### src/rtl/commit_ctrl_pkg.sv
// Shared definitions for the commit controller: ROB index width,
// commit type codes carried with each ROB head entry, and the
// controller FSM state encoding.
package commit_ctrl_pkg;

  localparam int ROB_WIDTH_BIT = 4;

  typedef enum logic [1:0] {
    CM_REG  = 2'd0,
    CM_BR   = 2'd1,
    CM_ST   = 2'd2,
    CM_HALT = 2'd3
  } cm_type_e;

  typedef enum logic [2:0] {
    ST_RUN       = 3'd0,
    ST_WAIT_ST   = 3'd1,
    ST_PRE_FLUSH = 3'd2,
    ST_FLUSH     = 3'd3,
    ST_HALTED    = 3'd4
  } state_e;

  // A head entry can retire this cycle only when the pipeline is not
  // paused and the ROB reports a completed result at its head.
  function automatic logic headGo(input logic rdy, input logic valid, input logic ready);
    return rdy & valid & ready;
  endfunction

endpackage

### src/rtl/commit_ctrl_if.sv
// Commit bus bundle between the ROB/LSB/RegFile/fetch side and the
// commit controller.
//   head_*        : ROB head entry presented for retirement
//   commit_pop    : ROB dequeues the head at this edge
//   write_*       : RegFile write port (write_reg_id 0 = no write)
//   store_commit  : LSB may perform the head store; store_done ends it
//   clear_flag    : global flush
//   redirect_*    : fetch restart after a mispredicted branch
//   halt          : sticky after a HALT retires
//   commit_count  : retired-instruction counter
// master = the commit controller, slave = the surrounding pipeline.
interface commit_ctrl_if;
  import commit_ctrl_pkg::*;

  logic                     head_valid;
  logic                     head_ready;
  logic [ROB_WIDTH_BIT-1:0] head_rob_id;
  cm_type_e                 head_type;
  logic [4:0]               head_rd;
  logic [31:0]              head_val;
  logic                     head_mispred;
  logic [31:0]              head_target;
  logic                     commit_pop;
  logic [4:0]               write_reg_id;
  logic [ROB_WIDTH_BIT-1:0] write_ROB_id;
  logic [31:0]              write_val;
  logic                     store_commit;
  logic                     store_done;
  logic                     clear_flag;
  logic                     redirect_valid;
  logic [31:0]              redirect_pc;
  logic                     halt;
  logic [31:0]              commit_count;

  modport master (
    input  head_valid, head_ready, head_rob_id, head_type, head_rd,
           head_val, head_mispred, head_target, store_done,
    output commit_pop, write_reg_id, write_ROB_id, write_val,
           store_commit, clear_flag, redirect_valid, redirect_pc,
           halt, commit_count
  );

  modport slave (
    output head_valid, head_ready, head_rob_id, head_type, head_rd,
           head_val, head_mispred, head_target, store_done,
    input  commit_pop, write_reg_id, write_ROB_id, write_val,
           store_commit, clear_flag, redirect_valid, redirect_pc,
           halt, commit_count
  );

endinterface

### src/rtl/commit_ctrl.sv
// In-order commit controller. Retires at most one ROB head per cycle
// into the RegFile write port, handshakes stores with the LSB, and on a
// mispredicted branch issues a redirect plus a FLUSH_CYCLES-long
// clear_flag. A retired HALT stops all further commits until reset.
// Ports:
//   clk_in  : system clock
//   rst_in  : asynchronous active-low reset
//   rdy_in  : pause when low, all state frozen
//   bus     : commit_ctrl_if master modport (ROB head, RegFile write,
//             LSB store handshake, flush/redirect, halt, counter)
module commit_ctrl
  import commit_ctrl_pkg::*;
#(
  parameter int FLUSH_CYCLES = 2
) (
  input  logic          clk_in,
  input  logic          rst_in,
  input  logic          rdy_in,
  commit_ctrl_if.master bus
);

  localparam int CNT_W = (FLUSH_CYCLES > 1) ? $clog2(FLUSH_CYCLES) : 1;

  state_e                   state_q;
  logic [CNT_W-1:0]         flushCnt_q;
  logic [4:0]               writeRegId_q;
  logic [ROB_WIDTH_BIT-1:0] writeRobId_q;
  logic [31:0]              writeVal_q;
  logic                     clearFlag_q;
  logic                     redirectValid_q;
  logic [31:0]              redirectPc_q;
  logic                     halt_q;
  logic [31:0]              commitCount_q;
  logic [31:0]              commitCount_d;
  logic                     go;

  assign go            = headGo(rdy_in, bus.head_valid, bus.head_ready);
  assign commitCount_d = commitCount_q + 32'd1;

  // Pop is combinational so the ROB dequeues on the same edge the
  // controller latches the head. Stores only pop once the LSB reports
  // completion; nothing pops while flushing or halted.
  always_comb begin
    bus.commit_pop = 1'b0;
    case (state_q)
      ST_RUN:     bus.commit_pop = go && (bus.head_type != CM_ST);
      ST_WAIT_ST: bus.commit_pop = rdy_in && bus.store_done;
      default:    bus.commit_pop = 1'b0;
    endcase
  end

  assign bus.store_commit   = (state_q == ST_WAIT_ST);
  assign bus.write_reg_id   = writeRegId_q;
  assign bus.write_ROB_id   = writeRobId_q;
  assign bus.write_val      = writeVal_q;
  assign bus.clear_flag     = clearFlag_q;
  assign bus.redirect_valid = redirectValid_q;
  assign bus.redirect_pc    = redirectPc_q;
  assign bus.halt           = halt_q;
  assign bus.commit_count   = commitCount_q;

  // Commit FSM. write_* and redirect_valid are one-cycle pulses that are
  // cleared on every active edge unless refreshed by a new commit. The
  // PRE_FLUSH cycle exists so the branch link write reaches the RegFile
  // before clear_flag rises, since the RegFile drops writes during a flush.
  always_ff @(posedge clk_in or negedge rst_in) begin
    if (!rst_in) begin
      state_q         <= ST_RUN;
      flushCnt_q      <= '0;
      writeRegId_q    <= '0;
      writeRobId_q    <= '0;
      writeVal_q      <= '0;
      clearFlag_q     <= 1'b0;
      redirectValid_q <= 1'b0;
      redirectPc_q    <= '0;
      halt_q          <= 1'b0;
      commitCount_q   <= '0;
    end else if (rdy_in) begin
      writeRegId_q    <= '0;
      writeRobId_q    <= '0;
      writeVal_q      <= '0;
      redirectValid_q <= 1'b0;
      case (state_q)
        ST_RUN: begin
          if (go) begin
            case (bus.head_type)
              CM_REG, CM_BR: begin
                writeRegId_q  <= bus.head_rd;
                writeRobId_q  <= bus.head_rob_id;
                writeVal_q    <= bus.head_val;
                commitCount_q <= commitCount_d;
                if (bus.head_type == CM_BR && bus.head_mispred) begin
                  redirectPc_q    <= bus.head_target;
                  redirectValid_q <= 1'b1;
                  state_q         <= ST_PRE_FLUSH;
                end
              end
              CM_ST: state_q <= ST_WAIT_ST;
              default: begin
                commitCount_q <= commitCount_d;
                halt_q        <= 1'b1;
                state_q       <= ST_HALTED;
              end
            endcase
          end
        end
        ST_WAIT_ST: begin
          if (bus.store_done) begin
            commitCount_q <= commitCount_d;
            state_q       <= ST_RUN;
          end
        end
        ST_PRE_FLUSH: begin
          clearFlag_q <= 1'b1;
          flushCnt_q  <= CNT_W'(FLUSH_CYCLES - 1);
          state_q     <= ST_FLUSH;
        end
        ST_FLUSH: begin
          if (flushCnt_q == '0) begin
            clearFlag_q <= 1'b0;
            state_q     <= ST_RUN;
          end else begin
            flushCnt_q <= flushCnt_q - 1'b1;
          end
        end
        default: halt_q <= 1'b1;
      endcase
    end
  end

endmodule

### src/flat_wrapper.sv
// flat-port wrapper written by rule: the top's interface ports become plain ports
module commit_ctrl_flat import commit_ctrl_pkg::*;
#(
  parameter int FLUSH_CYCLES = 2
)
  (clk_in, rst_in, rdy_in, bus_head_valid, bus_head_ready, bus_head_rob_id, bus_head_type, bus_head_rd, bus_head_val, bus_head_mispred, bus_head_target, bus_store_done, bus_commit_pop, bus_write_reg_id, bus_write_ROB_id, bus_write_val, bus_store_commit, bus_clear_flag, bus_redirect_valid, bus_redirect_pc, bus_halt, bus_commit_count);
  commit_ctrl_if bus_i ();
  input  logic clk_in;
  input  logic rst_in;
  input  logic rdy_in;
  input wire logic [$bits(bus_i.head_valid)-1:0] bus_head_valid;
  input wire logic [$bits(bus_i.head_ready)-1:0] bus_head_ready;
  input wire logic [$bits(bus_i.head_rob_id)-1:0] bus_head_rob_id;
  input wire logic [$bits(bus_i.head_type)-1:0] bus_head_type;
  input wire logic [$bits(bus_i.head_rd)-1:0] bus_head_rd;
  input wire logic [$bits(bus_i.head_val)-1:0] bus_head_val;
  input wire logic [$bits(bus_i.head_mispred)-1:0] bus_head_mispred;
  input wire logic [$bits(bus_i.head_target)-1:0] bus_head_target;
  input wire logic [$bits(bus_i.store_done)-1:0] bus_store_done;
  output wire logic [$bits(bus_i.commit_pop)-1:0] bus_commit_pop;
  output wire logic [$bits(bus_i.write_reg_id)-1:0] bus_write_reg_id;
  output wire logic [$bits(bus_i.write_ROB_id)-1:0] bus_write_ROB_id;
  output wire logic [$bits(bus_i.write_val)-1:0] bus_write_val;
  output wire logic [$bits(bus_i.store_commit)-1:0] bus_store_commit;
  output wire logic [$bits(bus_i.clear_flag)-1:0] bus_clear_flag;
  output wire logic [$bits(bus_i.redirect_valid)-1:0] bus_redirect_valid;
  output wire logic [$bits(bus_i.redirect_pc)-1:0] bus_redirect_pc;
  output wire logic [$bits(bus_i.halt)-1:0] bus_halt;
  output wire logic [$bits(bus_i.commit_count)-1:0] bus_commit_count;
  assign bus_i.head_valid = bus_head_valid;
  assign bus_i.head_ready = bus_head_ready;
  assign bus_i.head_rob_id = bus_head_rob_id;
  assign bus_i.head_type = bus_head_type;
  assign bus_i.head_rd = bus_head_rd;
  assign bus_i.head_val = bus_head_val;
  assign bus_i.head_mispred = bus_head_mispred;
  assign bus_i.head_target = bus_head_target;
  assign bus_i.store_done = bus_store_done;
  assign bus_commit_pop = bus_i.commit_pop;
  assign bus_write_reg_id = bus_i.write_reg_id;
  assign bus_write_ROB_id = bus_i.write_ROB_id;
  assign bus_write_val = bus_i.write_val;
  assign bus_store_commit = bus_i.store_commit;
  assign bus_clear_flag = bus_i.clear_flag;
  assign bus_redirect_valid = bus_i.redirect_valid;
  assign bus_redirect_pc = bus_i.redirect_pc;
  assign bus_halt = bus_i.halt;
  assign bus_commit_count = bus_i.commit_count;
  commit_ctrl #(.FLUSH_CYCLES(FLUSH_CYCLES)) u_core (.clk_in(clk_in), .rst_in(rst_in), .rdy_in(rdy_in), .bus(bus_i));
endmodule
### config.mk
export PLATFORM = asap7
export DESIGN_NAME = commit_ctrl_flat
export DESIGN_NICKNAME = d
export VERILOG_FILES = /design/src/rtl/commit_ctrl_pkg.sv /design/src/rtl/commit_ctrl_if.sv /design/src/rtl/commit_ctrl.sv /design/src/flat_wrapper.sv
export SDC_FILE = /design/constraint.sdc
export NUM_CORES = 1
export LEC_CHECK = 0
export ABC_CLOCK_PERIOD_IN_PS = 200
export BUFFER_PORTS_ARGS = -buffer_cell BUFx4_ASAP7_75t_R
export CAP_MARGIN = 40
export CORE_MARGIN = 2.5
export CORE_UTILIZATION = 35
export CORNER = BC
export DETAILED_ROUTE_END_ITERATION = 8
export GPL_TIMING_DRIVEN = 0
export PLACE_DENSITY_LB_ADDON = 0.15
export SETUP_SLACK_MARGIN = 15.0
export SLEW_MARGIN = 20
export SYNTH_ARGS = -nofsm -noshare
export SYNTH_HDL_FRONTEND = slang
export SYNTH_SLANG_ARGS = --single-unit
export TNS_END_PERCENT = 5
### constraint.sdc
# times in ps, capacitances in fF
create_clock -name clk_in -period 200 [get_ports clk_in]
set_input_delay 20 -clock clk_in [delete_from_list [all_inputs] [get_ports clk_in]]
set_output_delay 20 -clock clk_in [all_outputs]
set_load 5 [all_outputs]
### asap7_excerpts/config.mk
# Some lines of asap7/config.mk
# The design's config.mk overrides what is set with ?=.
export DONT_USE_CELLS          = *x1p*_ASAP7* *xp*_ASAP7*
export DONT_USE_CELLS          += SDF* ICG*
export IO_PLACER_H             ?= M4
export IO_PLACER_V             ?= M5
export PLACE_DENSITY ?= 0.60
export MIN_ROUTING_LAYER       ?= M2
export MIN_CLK_ROUTING_LAYER   ?= M4
export MAX_ROUTING_LAYER       ?= M7
### asap7_excerpts/tech.lef
# Some lines of asap7/lef/asap7_tech_1x_201209.lef
LAYER M1
  TYPE ROUTING ;
  DIRECTION VERTICAL ;
  PITCH 0.036 ;
  WIDTH 0.018 ;
END M1
LAYER M2
  TYPE ROUTING ;
  DIRECTION HORIZONTAL ;
  WIDTH 0.018 ;
  PITCH 0.045 0.036 ;
END M2
LAYER M3
  TYPE ROUTING ;
  DIRECTION VERTICAL ;
  PITCH 0.036 ;
  WIDTH 0.018 ;
END M3
LAYER M4
  TYPE ROUTING ;
  DIRECTION HORIZONTAL ;
  PITCH 0.048 ;
  WIDTH 0.024 ;
END M4
LAYER M5
  TYPE ROUTING ;
  DIRECTION VERTICAL ;
  PITCH 0.048 ;
  WIDTH 0.024 ;
END M5
LAYER M6
  TYPE ROUTING ;
  DIRECTION HORIZONTAL ;
  PITCH 0.064 ;
  WIDTH 0.032 ;
END M6
LAYER M7
  TYPE ROUTING ;
  DIRECTION VERTICAL ;
  PITCH 0.064 ;
  WIDTH 0.032 ;
  TYPE ROUTING ;
  DIRECTION VERTICAL ;
END M7
# Some lines of asap7/lef/asap7sc7p5t_28_R_1x_220121a.lef
SITE asap7sc7p5t
  CLASS CORE ;
  SIZE 0.054 BY 0.270 ;
END asap7sc7p5t
### asap7_excerpts/setRC.tcl
# Some lines of asap7/setRC.tcl
# Resistance in kohm and capacitance in fF, per um of wire. Final timing uses extracted values instead.
set_layer_rc -layer M2 -resistance 4.62311E-02 -capacitance 1.84542E-01
set_layer_rc -layer M3 -resistance 3.63251E-02 -capacitance 1.53955E-01
set_layer_rc -layer M4 -resistance 2.03083E-02 -capacitance 1.89434E-01
set_layer_rc -layer M5 -resistance 1.93005E-02 -capacitance 1.71593E-01
set_layer_rc -layer M6 -resistance 1.18619E-02 -capacitance 1.76146E-01
set_layer_rc -layer M7 -resistance 1.25311E-02 -capacitance 1.47030E-01
set_wire_rc -signal -resistance 3.23151E-02 -capacitance 1.73323E-01
set_wire_rc -clock -resistance 5.13971E-02 -capacitance 1.44549E-01
### asap7_excerpts/cells.lib
/* An excerpt, not the whole library; the values are those that the flow read. Cells: for some kinds
   of gate, the type with the most instances after synthesis of run 1. It also covers part of the
   worst setup path after synthesis of run 1. Some of that path's arcs have their delay table, in
   full. All files have the units and conditions of the first. Everything else is left out. */
/* asap7/lib/NLDM/asap7sc7p5t_AO_RVT_FF_nldm_211120.lib.gz */
library (asap7sc7p5t_AO_RVT_FF_nldm_211120) {
  delay_model : table_lookup;
  capacitive_load_unit (1,ff);
  leakage_power_unit : "1pW";
  time_unit : "1ps";
  voltage_unit : "1V";
  nom_temperature : 0;
  nom_voltage : 0.77;
  operating_conditions (PVT_0P77V_0C) {
    process : 1;
    temperature : 0;
    voltage : 0.77;
  }
  cell (AO21x1_ASAP7_75t_R) {
    area : 0.08748;
    leakage_power () {
      value : 82.0151;
    }
    pin (Y) {
      direction : output;
      function : "(A1 * A2) + (B)";
    }
    pin (A1) {
      direction : input;
      capacitance : 0.620008;
    }
    pin (A2) {
      direction : input;
      capacitance : 0.634173;
    }
    pin (B) {
      direction : input;
      capacitance : 0.634463;
    }
  }
}
/* asap7/lib/NLDM/asap7sc7p5t_INVBUF_RVT_FF_nldm_220122.lib.gz */
library (asap7sc7p5t_INVBUF_RVT_FF_nldm_211120) {
  cell (INVx1_ASAP7_75t_R) {
    area : 0.04374;
    leakage_power () {
      value : 32.6162;
    }
    pin (Y) {
      direction : output;
      function : "!A";
    }
    pin (A) {
      direction : input;
      capacitance : 0.683716;
    }
  }
}
/* asap7/lib/NLDM/asap7sc7p5t_SIMPLE_RVT_FF_nldm_211120.lib.gz */
library (asap7sc7p5t_SIMPLE_RVT_FF_nldm_250407) {
  lu_table_template (delay_template_7x7) {
    variable_1 : input_net_transition;
    variable_2 : total_output_net_capacitance;
  }
  cell (NOR2x1_ASAP7_75t_R) {
    area : 0.08748;
    cell_leakage_power : 45.8729;
    leakage_power () {
      value : 45.8729;
    }
    pin (Y) {
      direction : output;
      function : "(!A * !B)";
    }
    pin (A) {
      direction : input;
      capacitance : 1.08944;
    }
    pin (B) {
      direction : input;
      capacitance : 1.10419;
    }
  }
  cell (OR2x6_ASAP7_75t_R) {
    area : 0.17496;
    pin (Y) {
      direction : output;
      function : "(A) + (B)";
      timing () {
        related_pin : "B";
        timing_sense : positive_unate;
        timing_type : combinational;
        cell_fall (delay_template_7x7) {
          index_1 ("5, 10, 20, 40, 80, 160, 320");
          index_2 ("2.88, 5.76, 11.52, 23.04, 46.08, 92.16, 184.32");
          values ( \
            "18.3755, 20.3946, 23.6763, 29.1725, 38.9046, 57.3727, 93.8161", \
            "19.5842, 21.6025, 24.8864, 30.3842, 40.1195, 58.591, 95.0375", \
            "21.9088, 23.9224, 27.1993, 32.7001, 42.4409, 60.9143, 97.3651", \
            "25.7401, 27.8116, 31.1491, 36.7153, 46.5087, 64.9737, 101.429", \
            "31.3391, 33.5084, 36.9886, 42.6791, 52.6359, 71.1958, 107.623", \
            "39.3928, 41.703, 45.4085, 51.3458, 61.4558, 80.0468, 116.536", \
            "50.9314, 53.4639, 57.5182, 63.8777, 74.4057, 93.2621, 129.676" \
          );
        }
      }
    }
    pin (A) {
      direction : input;
      capacitance : 1.11296;
    }
    pin (B) {
      direction : input;
      capacitance : 1.10821;
    }
  }
}
/* asap7/lib/NLDM/asap7sc7p5t_SEQ_RVT_FF_nldm_220123.lib */
library (asap7sc7p5t_SEQ_RVT_FF_nldm_220123) {
  lu_table_template (delay_template_7x7) {
    variable_1 : input_net_transition;
    variable_2 : total_output_net_capacitance;
  }
  cell (DFFASRHQNx1_ASAP7_75t_R) {
    area : 0.37908;
    leakage_power () {
      value : 190.671;
    }
    pin (QN) {
      direction : output;
      function : "IQN";
      timing () {
        related_pin : "CLK";
        timing_sense : non_unate;
        timing_type : rising_edge;
        cell_fall (delay_template_7x7) {
          index_1 ("5, 10, 20, 40, 80, 160, 320");
          index_2 ("0.72, 1.44, 2.88, 5.76, 11.52, 23.04, 46.08");
          values ( \
            "36.5224, 40.4407, 46.7566, 56.3899, 71.9257, 99.6584, 153.253", \
            "38.0546, 41.9779, 48.2945, 57.9249, 73.4601, 101.169, 154.744", \
            "40.8568, 44.7739, 51.0991, 60.73, 76.2625, 103.966, 157.508", \
            "45.0069, 48.9207, 55.2367, 64.8754, 80.4174, 108.155, 161.747", \
            "50.5199, 54.4289, 60.7485, 70.3828, 85.9414, 113.695, 167.257", \
            "57.7569, 61.6462, 67.9493, 77.5765, 93.1119, 120.851, 174.49", \
            "66.8251, 70.6945, 76.9778, 86.5942, 102.135, 129.85, 183.41" \
          );
        }
      }
    }
    pin (CLK) {
      direction : input;
      capacitance : 0.503152;
    }
    pin (D) {
      direction : input;
      capacitance : 0.623429;
    }
    pin (RESETN) {
      direction : input;
      capacitance : 0.802909;
    }
    pin (SETN) {
      direction : input;
      capacitance : 1.16446;
    }
    ff (IQN,IQNN) {
      clear : "!SETN";
      clocked_on : "CLK";
      next_state : "!D";
      preset : "!RESETN";
    }
  }
}
Word level (Yosys, flattened, before mapping)
Cells that the tools add are included.
Word-level totals
  register bits after elaboration: 112
  input port bits: 82
  output and inout bits: 110
  logic and storage cells: 75
Operators by class
  add/subtract/negate cells: 2
  equality and inequality tests: 12
  multiplexer cells: 31
  bitwise logic cells: 3
  reduce and logical (&&, ||, !) cells: 17
Operators with widths (count)
  $mux W32: 6
  $pmux W32 S2: 1
  $add A32 B1 Y32 const B: 1
  $mux W5: 3
  $mux W3: 4
  $mux W4: 3
  $pmux W3 S4: 1
  $ne A2 B2 Y1 const B: 5
  $reduce_and A5 Y1: 2
  $mux W1: 8
  $pmux W1 S2: 4
  $eq A3 B2 Y1 const B: 2
  $pmux W3 S2: 1
  $reduce_and A6 Y1: 1
  $reduce_or A3 Y1: 2
  $reduce_and A4 Y1: 1
  $reduce_bool A2 Y1: 2
  $reduce_bool A4 Y1: 1
  $eq A3 B1 Y1 const B: 1
  $logic_and A1 B1 Y1: 3
  $logic_not A3 Y1: 1
  $ne A3 B2 Y1 const B: 1
  $reduce_and A3 Y1: 1
  $and A1 B1 Y1: 2
  other kinds (8): 8

Depth between registers and ports, before layout
Gate-level depths: netlist of run 1.
  depth in word-level cells: 6
  depth in mapped cells: 8
  mapped depth without buffers: 6

Worst setup path before layout of run 1
OpenSTA, ideal clock, no wires.
  path type: flip-flop to flip-flop
  start: register u_core.commitCount_q[0], in the netlist u_core.bus.commit_count[0]
  end: register u_core.commitCount_q[29], in the netlist u_core.bus.commit_count[29]
  library setup time: 15.6 ps
  arrival: 190.5 ps
  required time: 184.4 ps
  slack: -6.1 ps
  cell stages (with the launch flop): 7
  buffers on the path: 1
  period minus slack after synthesis: 206.1 ps
  cell sequence: DFFASRHQNx1 -> OR5x1 -> BUFx3 -> OR2x6 -> OR3x2 -> OR4x1 -> XNOR2x1
On the way
  longest elaborated chain between the ends: 4
  elaborated cells between the ends (all ways): 5
  classes of those cells: add/sub: 1; mux: 4
Ends and longest elaborated chain
  start, declared: line commit_ctrl.sv:33  | logic [31:0] commitCount_q;
  start signal, assigned: line commit_ctrl.sv:91  | commitCount_q <= commitCount_d;
  start signal, assigned: line commit_ctrl.sv:100  | commitCount_q <= commitCount_d;
  start signal, assigned: line commit_ctrl.sv:109  | commitCount_q <= commitCount_d;
  $add A32 B1 Y32 *: line commit_ctrl.sv:38  | assign commitCount_d = commitCount_q + 32'd1;
  $mux W32: line commit_ctrl.sv:86  | case (bus.head_type)
  $mux W32: line commit_ctrl.sv:85  | if (go) begin
  $pmux W32 S2 *: line commit_ctrl.sv:83  | case (state_q)
Every way passes the cells marked *; elsewhere a longest branch is shown, timed or not. The select of a mux whose other input is x is not followed.
A chain may end at the register's enable or synchronous reset.

Worst setup path after layout of run 1
  start: register u_core.state_q[0]
  end: register u_core.commitCount_q[26], in the netlist u_core.bus.commit_count[26]
On the way
  longest elaborated chain between the ends: 3
  elaborated cells between the ends (all ways): 8
  classes of those cells: eq/ne: 4; mux: 1; reduce/logical: 3
Ends and longest elaborated chain
  start, declared: line commit_ctrl.sv:24  | state_e state_q;
  start signal, assigned: line commit_ctrl.sv:68  | state_q <= ST_RUN;
  start signal, assigned: line commit_ctrl.sv:95  | state_q <= ST_PRE_FLUSH;
  start signal, assigned: line commit_ctrl.sv:98  | CM_ST: state_q <= ST_WAIT_ST;
  $eq A3 B1 Y1 or $logic_not A3 Y1 (tied branches): line commit_ctrl.sv:83
  $ne A2 B2 Y1 (no line), or another cell as far along
  $reduce_and A5 Y1 (no line)
Several ways; a longest one is shown, not always the timed one.

Cells and area after synthesis of run 1, for the excerpt's cell types
Cells by type
  INVx1: count 117, area of all instances 5.118 sq um
  DFFASRHQNx1: count 112, area of all instances 42.457 sq um
  AO21x1: count 42, area of all instances 3.674 sq um
  NOR2x1: count 40, area of all instances 3.499 sq um
  OR2x6: count 1, area of all instances 0.175 sq um
  other types (28): count 176, area of all instances 21.549 sq um
  total: count 488, area of all instances 76.472 sq um

Worst setup path after synthesis of run 1, arc by arc
OpenSTA, ideal clock, no wires.
Launch
  path type: flip-flop to flip-flop
  clock arrival at the launching flip-flop: 0.0 ps
Arcs
  DFFASRHQNx1: timing arc CLK->QN, edges rise->fall, input transition 0.0 ps, load 4.20 fF, arc delay 49.7 ps
  OR5x1: timing arc A->Y, edges fall->fall, input transition 33.1 ps, load 0.69 fF, arc delay 31.5 ps
  BUFx3: timing arc A->Y, edges fall->fall, input transition 11.4 ps, load 5.83 fF, arc delay 18.6 ps
  OR2x6: timing arc B->Y, edges fall->fall, input transition 12.9 ps, load 4.62 fF, arc delay 21.5 ps
  OR3x2: timing arc B->Y, edges fall->fall, input transition 9.7 ps, load 3.64 fF, arc delay 29.1 ps
  OR4x1: timing arc D->Y, edges fall->fall, input transition 16.0 ps, load 1.70 fF, arc delay 30.9 ps
  XNOR2x1: timing arc B->Y, edges fall->rise, input transition 15.0 ps, load 0.62 fF, arc delay 9.3 ps
At the end point
  arrival: 190.5 ps
  required time: 184.4 ps
  slack: -6.1 ps

==> results.py, run 1 <==
metrics = {
    "sta": {
        "setup_viol": 60,
        "hold_viol": 0,
        "period_share": 1.121,
        "tightest_slew_ps": 118.4,
        "period_minus_slack_ps": 224.2,
        "maxSlewViolCount": 0,
        "rsz0062_at_grt": "true",
        "skew_ps": 4.594,
        "fin_setup_tns_ps": -636.5,
        "fmax_ghz": 4.459,
        "setup_ws_ps": -24.24,
        "maxSlewHeadroom": 0.6301,
    },
    "logic_synthesis": {
        "ys_ff_latch": 112,
        "ys_seq_area_frac": 0.5552,
        "syn_avg_cell_area_sq_um": 0.1567,
        "ys_async_sr_fraction": 1.000,
        "synth_compound_area_frac": 0.1304,
        "synth_xor_area_frac": 0.06215,
        "synth-adder-area-share": 0,
        "yosys.area_share.simple": 0.1504,
        "ys_types": 33,
        "ys_warn_count": 1,
        "synthCells": 488,
        "synth_ff_type": "DFFASRHQNx1",
        "synth_comb_area_leader": "simple AND/OR/NAND/NOR gates",
        "synth.cell_area_sq_um": 76.47,
    },
    "drt": {
        "num_vias": 6262,
        "drt_iter0_markers": 133,
        "wl_per_cell_um": 1.978,
        "detail-route-antenna-nets": 0,
        "wl_m4_um": 265,
        "wl_mm": 2.136,
        "wl_m3_mm": 1.013,
        "routed_via_density": 5.798,
        "wl_m2_um": 717,
        "dr.pass1.iters": 3,
        "drc_errors": 0,
    },
    "floorplanning": {
        "core_sq_um": 214.9,
        "fp.dieW_um": 19.78,
        "dieArea_sq_um": 391.3,
        "die_y_um": 19.78,
        "start_util": 0.3558,
        "rows": 54,
        "ios": 192,
    },
    "power_and_ir_drop": {
        "cellPowerDensity_mw_per_mm2": 24130,
        "power_frac_comb": 0.465,
        "vdd_ir_drop_max_mv": 8.210,
        "p_switching_w": 0.001073,
        "sw_frac_of_total": 0.3718,
        "p_int_w": 0.001813,
        "clkPwrFrac": 0.175,
        "power.leakage_nw": 67.77,
        "p_seq_frac": 0.360,
    },
    "setup_path": {
        "critical_path.cell_chain": "BUFx6f -> BUFx6f -> OR3x1 -> AO211x2 -> INVx2 -> BUFx6f -> BUFx3 -> BUFx12f -> AND5x2 -> XNOR2x2",
        "end_kind": "flop",
        "cpMostUsedCell": "BUFx6f",
        "cp_data_required_time_ps": 238,
        "cp_num_buf_inv": 6,
        "critical_path.max_stage_delay_ps": 46,
        "critPathArrivalTime_ps": 262,
        "crit_slowest_cell": "DFFASRHQNx1",
        "critPathKind": "flop to flop",
        "cp_top_family": "buffers and inverters",
        "worst-path-max-fanout": 9,
        "start_kind": "flop",
    },
    "cts": {
        "cts_buffer_depth": 2,
        "clock-sinks": 112,
        "path_clk_slew_ps": 24,
        "cts_tree": "built",
        "clock-root-buffer": "BUFx4",
        "insertion_delay_ps": 52,
        "htreeDepth": 3,
        "cts_buffers": 9,
    },
    "final_layout": {
        "most-common-layout-cells": "BUFx4 (197), BUFx2 (161), INVx1 (115), DFFASRHQNx1 (112), TIEHIx1 (112)",
        "final_common_cell": "BUFx4",
        "syn_to_final_growth_pct": 56.42,
        "fin_cells": 1080,
        "final.fill_count": 1143,
        "fin_nets": 1049,
        "n_antenna_cell": 0,
        "drive_above_1_share": 0.4516,
    },
    "flow_run": {
        "maxCapViolCount": 0,
    },
    "status": {
        "violations": "negative setup slack",
        "status": "complete, but fails checks",
    },
    "placement": {
        "gp_congestion": 0.5256,
        "dpl.cell_count": 897,
        "port_buffers": 190,
        "dpl.hpwl_mm": 1.610,
    },
    "grt": {
        "grt_max_degree": 113,
        "overflow": 0,
        "track_usage": 0.06562,
        "grt_first_pass_wirelength_mm": 3.299,
        "grt_pass1_vias": 6184,
    },
    "min_path": {
        "holdCritPathClass": "primary input to async pin",
    },
}
worst register-to-register path: stages (launching register included):
cell         delay (ps)
DFFASRHQNx1          46
BUFx6f               17
BUFx6f               12
OR3x1                23
AO211x2              21
INVx2                 8
BUFx6f               13
BUFx3                14
BUFx12f              13
AND5x2               25
XNOR2x2              22
routing by layer:
metal / GRT usage / part of all wire / vias up
M1: - / - / 2404
M2: 0.1250 / 0.34 / 3376
M3: 0.1298 / 0.47 / 359
M4: 0.04278 / 0.12 / 121
M5: 0.02518 / 0.065 / 2
M6: 0 / 0 / 0
M7: 0 / 0 / -
synth_stat cells (2+ instances only):
| cell | instances | share of area |
|---|---|---|
| OR5x1 | 7 | 0.011 |
| OAI21x1 | 2 | 0.0031 |
| OR3x1 | 15 | 0.017 |
| DFFASRHQNx1 | 112 | 0.56 |
| BUFx3 | 9 | 0.010 |
| BUFx12f | 3 | 0.010 |
| AND2x2 | 5 | 0.0057 |
| AND3x1 | 5 | 0.0057 |
| INVx1 | 117 | 0.067 |
| XNOR2x1 | 7 | 0.016 |
| AND5x1 | 2 | 0.0031 |
| NOR2x1 | 40 | 0.046 |
| BUFx6f | 2 | 0.0038 |
| XNOR2x2 | 22 | 0.046 |
| AND3x4 | 2 | 0.0053 |
| NAND2x1 | 5 | 0.0057 |
| OR4x1 | 22 | 0.029 |
| BUFx2 | 8 | 0.0076 |
| AND4x1 | 6 | 0.0080 |
| AO211x2 | 2 | 0.0061 |
| AO22x1 | 41 | 0.070 |
| AO21x1 | 42 | 0.048 |
| OR2x2 | 2 | 0.0023 |
metrics by stage:
stage	hold WS (ps)	setup WS [ps]	instance area (sq um)	utilization	power, W
floorplan	3.097	-6.065	81.33	-	0.001829
global placement	36.35	-16.76	103.9	0.4832	0.002256
detailed placement	36.52	-16.68	103.9	0.4832	0.002265
CTS	4.303	-25.94	118.2	0.5500	0.002891
global route	3.479	-32.06	119.6	0.5565	0.002987
finish	4.850	-24.24	119.6	0.5565	0.002887
final cells by class:
cell class / count / area [sq um] / area share
multi-input cells: 234 / 26.43 / 0.2210
clock inverters: 4 / 0.3937 / 0.003291
clock buffers: 12 / 1.560 / 0.01304
tie cells: 112 / 4.899 / 0.04096
plain buffers: 23 / 2.945 / 0.02462
flip-flops and latches: 112 / 42.46 / 0.3550
inverters: 118 / 5.220 / 0.04364
repair buffers: 357 / 32.56 / 0.2722
well taps: 108 / 3.149 / 0.02633
power groups by stage:
stage	clock network, W	registers [W]	logic, W
after CTS	0.000518	0.00104	0.00133
after floorplan	0	0.00105	0.000775
after global routing	0.000537	0.00105	0.00140
final	0.000505	0.00104	0.00134
after detailed placement	0	0.00107	0.00119
after global placement	0	0.00107	0.00119
logic make-up (layout without fill, tap and decap cells):
logic type      after synthesis  in the layout
other cells                   1            112
buf+inv                     141            514
flops                       112            112
compound gates               89             89
xor+xnor                     29             29
simple gates                116            116
registers in the layout, summed over array words and instances, names as in the netlist, 3 cells and up:
name                     cells
u_core.bus.commit_count     32
u_core.bus.write_ROB_id      4
u_core.bus.write_reg_id      5
u_core.bus.redirect_pc      32
u_core.bus.write_val        32
u_core.state_q               3
final timing paths:
check / startpoint / end / slack, ps / cells after the start
worst max-delay path: u_core.state_q[0] / u_core.bus.commit_count[26] / -24 / 10
worst min-delay path: rst_in / u_core.bus.commit_count[8] / 5 / 4
worst max register to register: u_core.state_q[0] / u_core.bus.commit_count[26] / -24 / 10
worst min register to register: u_core.flushCnt_q / u_core.flushCnt_q / 42 / 1
max in group asynchronous: rst_in / u_core.bus.write_val[14] / 129 / 5
min in group clk_in: bus_head_val[17] / u_core.bus.write_val[17] / 6 / 4
timing repair:
item                                   4_1_cts  5_1_grt
setup endpoints to repair                   64       93
endpoints found under the hold margin       78       23
setup buffers                               10        2
pin swaps                                   10        6
hold buffers                               150        3
resized for setup                           22        5
Power figures use the tool's default switching activity.
==> run 2, diff against run 1 <==
--- a/config.mk
+++ b/config.mk
@@ -9,7 +9,7 @@
 export BUFFER_PORTS_ARGS = -buffer_cell BUFx4_ASAP7_75t_R
 export CAP_MARGIN = 40
 export CORE_MARGIN = 2.5
-export CORE_UTILIZATION = 35
+export CORE_UTILIZATION = 43
 export CORNER = BC
 export DETAILED_ROUTE_END_ITERATION = 8
 export GPL_TIMING_DRIVEN = 0
==> results.py, run 2 (synthesized netlist as in run 1, its figures left out) <==
metrics = {
    "sta": {
        "fmax_ghz": 4.550,
        "period_minus_slack_ps": 219.8,
        "skew_ps": 4.212,
        "setup_ws_ps": -19.77,
        "period_share": 1.099,
        "rsz0062_at_grt": "true",
        "whs_ps": 6.242,
        "maxSlewHeadroom": 0.6107,
        "maxSlewViolCount": 0,
        "hold_viol": 0,
        "tightest_slew_ps": 124.6,
        "setup_viol": 44,
    },
    "cts": {
        "insertion_delay_ps": 51,
        "cts_buffer_depth": 2,
        "path_clk_slew_ps": 25,
        "cts_buffers": 9,
        "htreeDepth": 3,
        "cts_tree": "built",
        "clock-sinks": 112,
        "clock-root-buffer": "BUFx4",
    },
    "grt": {
        "overflow": 0,
        "grt_max_degree": 113,
        "grt_pass1_vias": 6280,
        "track_usage": 0.07651,
        "grt_first_pass_wirelength_mm": 3.318,
    },
    "final_layout": {
        "drive_above_1_share": 0.4593,
        "final_common_cell": "BUFx4",
        "n_antenna_cell": 0,
        "syn_to_final_growth_pct": 56.95,
        "most-common-layout-cells": "BUFx4 (197), BUFx2 (160), INVx1 (113), DFFASRHQNx1 (112), TIEHIx1 (112)",
        "final.fill_count": 837,
        "final_util": 0.6972,
        "fin_cells": 1078,
        "fin_nets": 1059,
    },
    "floorplanning": {
        "start_util": 0.4442,
        "fp.dieW_um": 18.34,
        "ios": 192,
        "core_sq_um": 172.2,
        "dieArea_sq_um": 336.2,
        "die_y_um": 18.34,
        "rows": 48,
    },
    "power_and_ir_drop": {
        "p_int_w": 0.001809,
        "power.leakage_nw": 68.40,
        "power_frac_comb": 0.489,
        "cellPowerDensity_mw_per_mm2": 24210,
        "p_seq_frac": 0.355,
        "sw_frac_of_total": 0.3774,
        "p_switching_w": 0.001097,
        "vdd_ir_drop_max_mv": 7.121,
        "clkPwrFrac": 0.156,
    },
    "setup_path": {
        "crit_path_start": "u_core.state_q[0]",
        "critical_path.cell_chain": "BUFx6f -> INVx3 -> AND4x1 -> AO211x2 -> INVx2 -> BUFx6f -> BUFx6f",
        "end_kind": "primary output",
        "critPathArrivalTime_ps": 200,
        "start_kind": "flop",
        "worst-path-max-fanout": 3,
        "worstRegToRegCells": 10,
        "r2r_start": "u_core.state_q[1]",
        "critical_path.max_stage_delay_ps": 45,
        "critPathKind": "flop to primary output",
        "cp_data_required_time_ps": 180,
        "crit_slowest_cell": "DFFASRHQNx1",
        "cpMostUsedCell": "BUFx6f",
    },
    "drt": {
        "drt_iter0_markers": 116,
        "dr.pass1.iters": 4,
        "drc_errors": 0,
        "wl_per_cell_um": 2.000,
        "num_vias": 6357,
        "routed_via_density": 5.897,
        "detail-route-antenna-nets": 0,
        "wl_mm": 2.156,
    },
    "min_path": {
        "min_from": "bus_head_val[17]",
        "holdCritPathClass": "primary input to flop",
        "holdPathStages": 4,
    },
    "status": {
        "violations": "negative setup slack",
        "status": "complete, but fails checks",
    },
    "placement": {
        "gp_congestion": 0.5586,
        "port_buffers": 190,
        "dpl.hpwl_mm": 1.586,
        "dpl.cell_count": 885,
    },
    "flow_run": {
        "maxCapViolCount": 0,
    },
}
## run 2: worst max-delay path, delay by kind of cell (launching register included)
family | cells | cell delay, ps
AND/OR/NAND/NOR | 1 | 24
flip-flops | 1 | 45
AO/OA/AOI/OAI | 1 | 23
buffers and inverters | 5 | 55
## run 2: worst paths after layout
check / slack, ps / end
worst max-delay path: -20 / bus_commit_pop
worst min-delay path: 6 / u_core.bus.write_val[17]
worst max register to register: -16 / u_core.bus.commit_count[26]
worst min register to register: 42 / u_core.flushCnt_q
max in group asynchronous: 146 / u_core.bus.write_reg_id[0]
min in group asynchronous: 9 / u_core.bus.redirect_pc[20]
## run 2: per-layer routing
| metal | wire [um] | part of all wire | vias to the layer above | GRT usage |
|---|---|---|---|---|
| M2 | 673 | 0.31 | 3369 | 0.1389 |
| M6 | 0 | 0 | 0 | 0 |
| M3 | 1032 | 0.48 | 439 | 0.1515 |
| M5 | 146 | 0.068 | 0 | 0.03571 |
| M4 | 303 | 0.14 | 123 | 0.05051 |
| M1 | - | - | 2426 | - |
| M7 | 0 | 0 | - | 0 |
## run 2: power groups by stage
stage                     logic [W]  clock network [W]  registers (W)
after floorplan            0.000775                  0        0.00105
after global placement      0.00118                  0        0.00107
after detailed placement    0.00119                  0        0.00107
after CTS                   0.00140           0.000462        0.00103
after global routing        0.00148           0.000484        0.00104
final                       0.00142           0.000453        0.00103
## run 2: stage by stage
step           total power [W]  worst slack (ps)  area [sq um]  TNS, ps
4_1_cts               0.002895            -19.96         118.5   -143.0
2_1_floorplan         0.001829            -6.065         81.33   -21.56
3_3_place_gp          0.002251            -15.80         103.5   -175.8
6_report              0.002906            -19.77         120.0   -211.8
5_1_grt               0.003001            -28.03         120.0   -534.0
3_5_place_dp          0.002265            -16.39         103.5   -195.5
## run 2: final cells by class
type                    instances  area (sq um)  share of cell area
multi-input cells             234         26.48              0.2206
tie cells                     112         4.899             0.04082
repair buffers                367         33.50              0.2792
flip-flops and latches        112         42.46              0.3537
clock buffers                  10         1.152            0.009597
plain buffers                  23         2.945             0.02454
inverters                     118         5.278             0.04397
clock inverters                 6        0.5103            0.004252
well taps                      96         2.799             0.02332
## run 2: repair_timing
item	4_1_cts	5_1_grt
resized for setup	25	6
endpoints found under the setup margin	64	67
setup buffers	20	3
pin swaps	10	11
hold buffers	150	2
hold endpoints to repair	79	110
==> run 3, diff against run 2 <==
--- a/config.mk
+++ b/config.mk
@@ -5,7 +5,7 @@
 export SDC_FILE = /design/constraint.sdc
 export NUM_CORES = 1
 export LEC_CHECK = 0
-export ABC_CLOCK_PERIOD_IN_PS = 200
+export ABC_CLOCK_PERIOD_IN_PS = 215
 export BUFFER_PORTS_ARGS = -buffer_cell BUFx4_ASAP7_75t_R
 export CAP_MARGIN = 40
 export CORE_MARGIN = 2.5
==> constraint.sdc (replaced) <==
# times in ps, capacitances in fF
create_clock -name clk_in -period 215 [get_ports clk_in]
set_input_delay 21.5 -clock clk_in [delete_from_list [all_inputs] [get_ports clk_in]]
set_output_delay 21.5 -clock clk_in [all_outputs]
set_load 5 [all_outputs]
==> results.py, run 3 (synthesized netlist as in run 1, its figures left out) <==
metrics = {
    "status": {
        "status": "complete, but fails checks",
        "violations": "negative setup slack",
    },
    "min_path": {
        "min_from": "bus_head_val[17]",
        "holdCritPathClass": "primary input to flop",
    },
    "cts": {
        "clock-root-buffer": "BUFx4",
        "insertion_delay_ps": 50,
        "cts_tree": "built",
        "clock-sinks": 112,
        "cts_buffers": 9,
        "path_clk_slew_ps": 25,
        "htreeDepth": 3,
        "cts_buffer_depth": 2,
    },
    "floorplanning": {
        "ios": 192,
        "fp.dieW_um": 18.34,
        "dieArea_sq_um": 336.2,
        "core_sq_um": 172.2,
        "die_y_um": 18.34,
        "rows": 48,
        "start_util": 0.4442,
    },
    "drt": {
        "wl_m4_um": 310,
        "drc_errors": 0,
        "top_layer_used": "M5",
        "wl_per_cell_um": 1.993,
        "routed_via_density": 5.909,
        "wl_m2_um": 665,
        "drt_iter0_markers": 96,
        "wl_m3_mm": 1.022,
        "wl_mm": 2.145,
        "num_vias": 6358,
        "detail-route-antenna-nets": 0,
        "dr.pass1.iters": 4,
    },
    "placement": {
        "dpl.hpwl_mm": 1.586,
        "gp_congestion": 0.5586,
        "port_buffers": 190,
        "place_area_sq_um": 103.5,
    },
    "setup_path": {
        "start_kind": "flop",
        "worst-path-max-fanout": 6,
        "end_kind": "primary output",
        "cp_data_required_time_ps": 194,
        "r2r_start": "u_core.bus.commit_count[5]",
        "critPathArrivalTime_ps": 200,
        "crit_path_start": "u_core.state_q[1]",
        "critPathKind": "flop to primary output",
        "r2r_slack_ps": -2,
    },
    "power_and_ir_drop": {
        "power.leakage_nw": 67.74,
        "vdd_ir_drop_max_mv": 6.874,
        "cellPowerDensity_mw_per_mm2": 22470,
    },
    "final_layout": {
        "fin_nets": 1057,
        "n_antenna_cell": 0,
        "fin_area_sq_um": 119.4,
        "drive_above_1_share": 0.4561,
        "most-common-layout-cells": "BUFx4 (198), BUFx2 (160), INVx1 (114), DFFASRHQNx1 (112), TIEHIx1 (112)",
        "final.fill_count": 855,
        "syn_to_final_growth_pct": 56.07,
        "final_common_cell": "BUFx4",
    },
    "sta": {
        "period_share": 1.029,
        "rsz0062_at_grt": "true",
        "skew_ps": 3.733,
        "hold_viol": 0,
        "setup_viol": 4,
        "whs_ps": 8.583,
        "maxSlewHeadroom": 0.5830,
        "period_minus_slack_ps": 221.2,
        "tightest_slew_ps": 133.4,
        "fmax_ghz": 4.521,
        "setup_ws_ps": -6.206,
        "maxSlewViolCount": 0,
    },
    "grt": {
        "track_usage": 0.07625,
        "grt_pass1_vias": 6233,
        "overflow": 0,
        "grt_max_degree": 113,
        "grt_first_pass_wirelength_mm": 3.303,
    },
    "flow_run": {
        "maxCapViolCount": 0,
    },
}
## run 3: cell types whose count changed in the layout (fill, tap and decap cells not counted), sizes merged
| cell | change |
|---|---|
| BUF | -2 |
## run 3: per-stage QoR
stage | setup slack (ps) | power (W) | std cells | setup TNS (ps) | util
after CTS | -6.458 | 0.002644 | 1061 | -13.47 | 0.6812
after floorplan | 8.935 | 0.001702 | 599 | 0 | -
after global placement | -0.8022 | 0.002094 | 885 | -1.006 | 0.6013
after global routing | -14.94 | 0.002771 | 1076 | -36.94 | 0.6933
after detailed placement | -1.388 | 0.002107 | 885 | -2.577 | 0.6013
final | -6.206 | 0.002682 | 1076 | -10.74 | 0.6933
## run 3: critical path, stage by stage (launching register included)
cell	delay, ps
DFFASRHQNx1	45
BUFx6f	18
NAND2x2	9
AO211x2	17
AO211x2	24
INVx2	7
BUFx6f	13
BUFx6f	13
## run 3: timing repair
action                     4_1_cts  5_1_grt
gates resized for setup         12        8
pin swaps                        4        9
hold buffers                   150        2
hold endpoints to repair        77       98
setup endpoints to repair       28       62
setup buffers                   10       11
## run 3: where the power goes
group / switching, W / total, W / internal, W
Combinational: 0.000631 / 0.00129 / 0.000662
Sequential: 0.000114 / 0.000968 / 0.000854
Clock: 0.000270 / 0.000421 / 0.000151
Total: 0.00102 / 0.00268 / 0.00167
## run 3: final timing paths
| path | to | cells after the start |
|---|---|---|
| setup reg to reg | u_core.bus.commit_count[27] | 5 |
| setup / recovery | bus_commit_pop | 7 |
| hold reg to reg | u_core.flushCnt_q | 1 |
| min in group asynchronous | u_core.bus.redirect_pc[20] | 4 |
| max in group asynchronous | u_core.bus.write_reg_id[0] | 4 |
| hold / removal | u_core.bus.write_val[17] | 4 |
## run 3: area by class of cell
class / count / area (sq um) / share of cell area
tie cells: 112 / 4.899 / 0.04105
inverters: 118 / 5.263 / 0.04410
multi-input cells: 234 / 26.30 / 0.2204
flip-flops and latches: 112 / 42.46 / 0.3557
plain buffers: 23 / 2.945 / 0.02468
clock buffers: 10 / 1.152 / 0.009651
repair buffers: 365 / 33.02 / 0.2767
well taps: 96 / 2.799 / 0.02345
clock inverters: 6 / 0.5103 / 0.004276
## run 3: per-layer routing
| metal | global-route usage | up-vias |
|---|---|---|
| M3 | 0.1508 | 427 |
| M7 | 0 | - |
| M2 | 0.1368 | 3390 |
| M4 | 0.05211 | 120 |
| M6 | 0 | 0 |
| M5 | 0.03583 | 0 |
| M1 | - | 2421 |
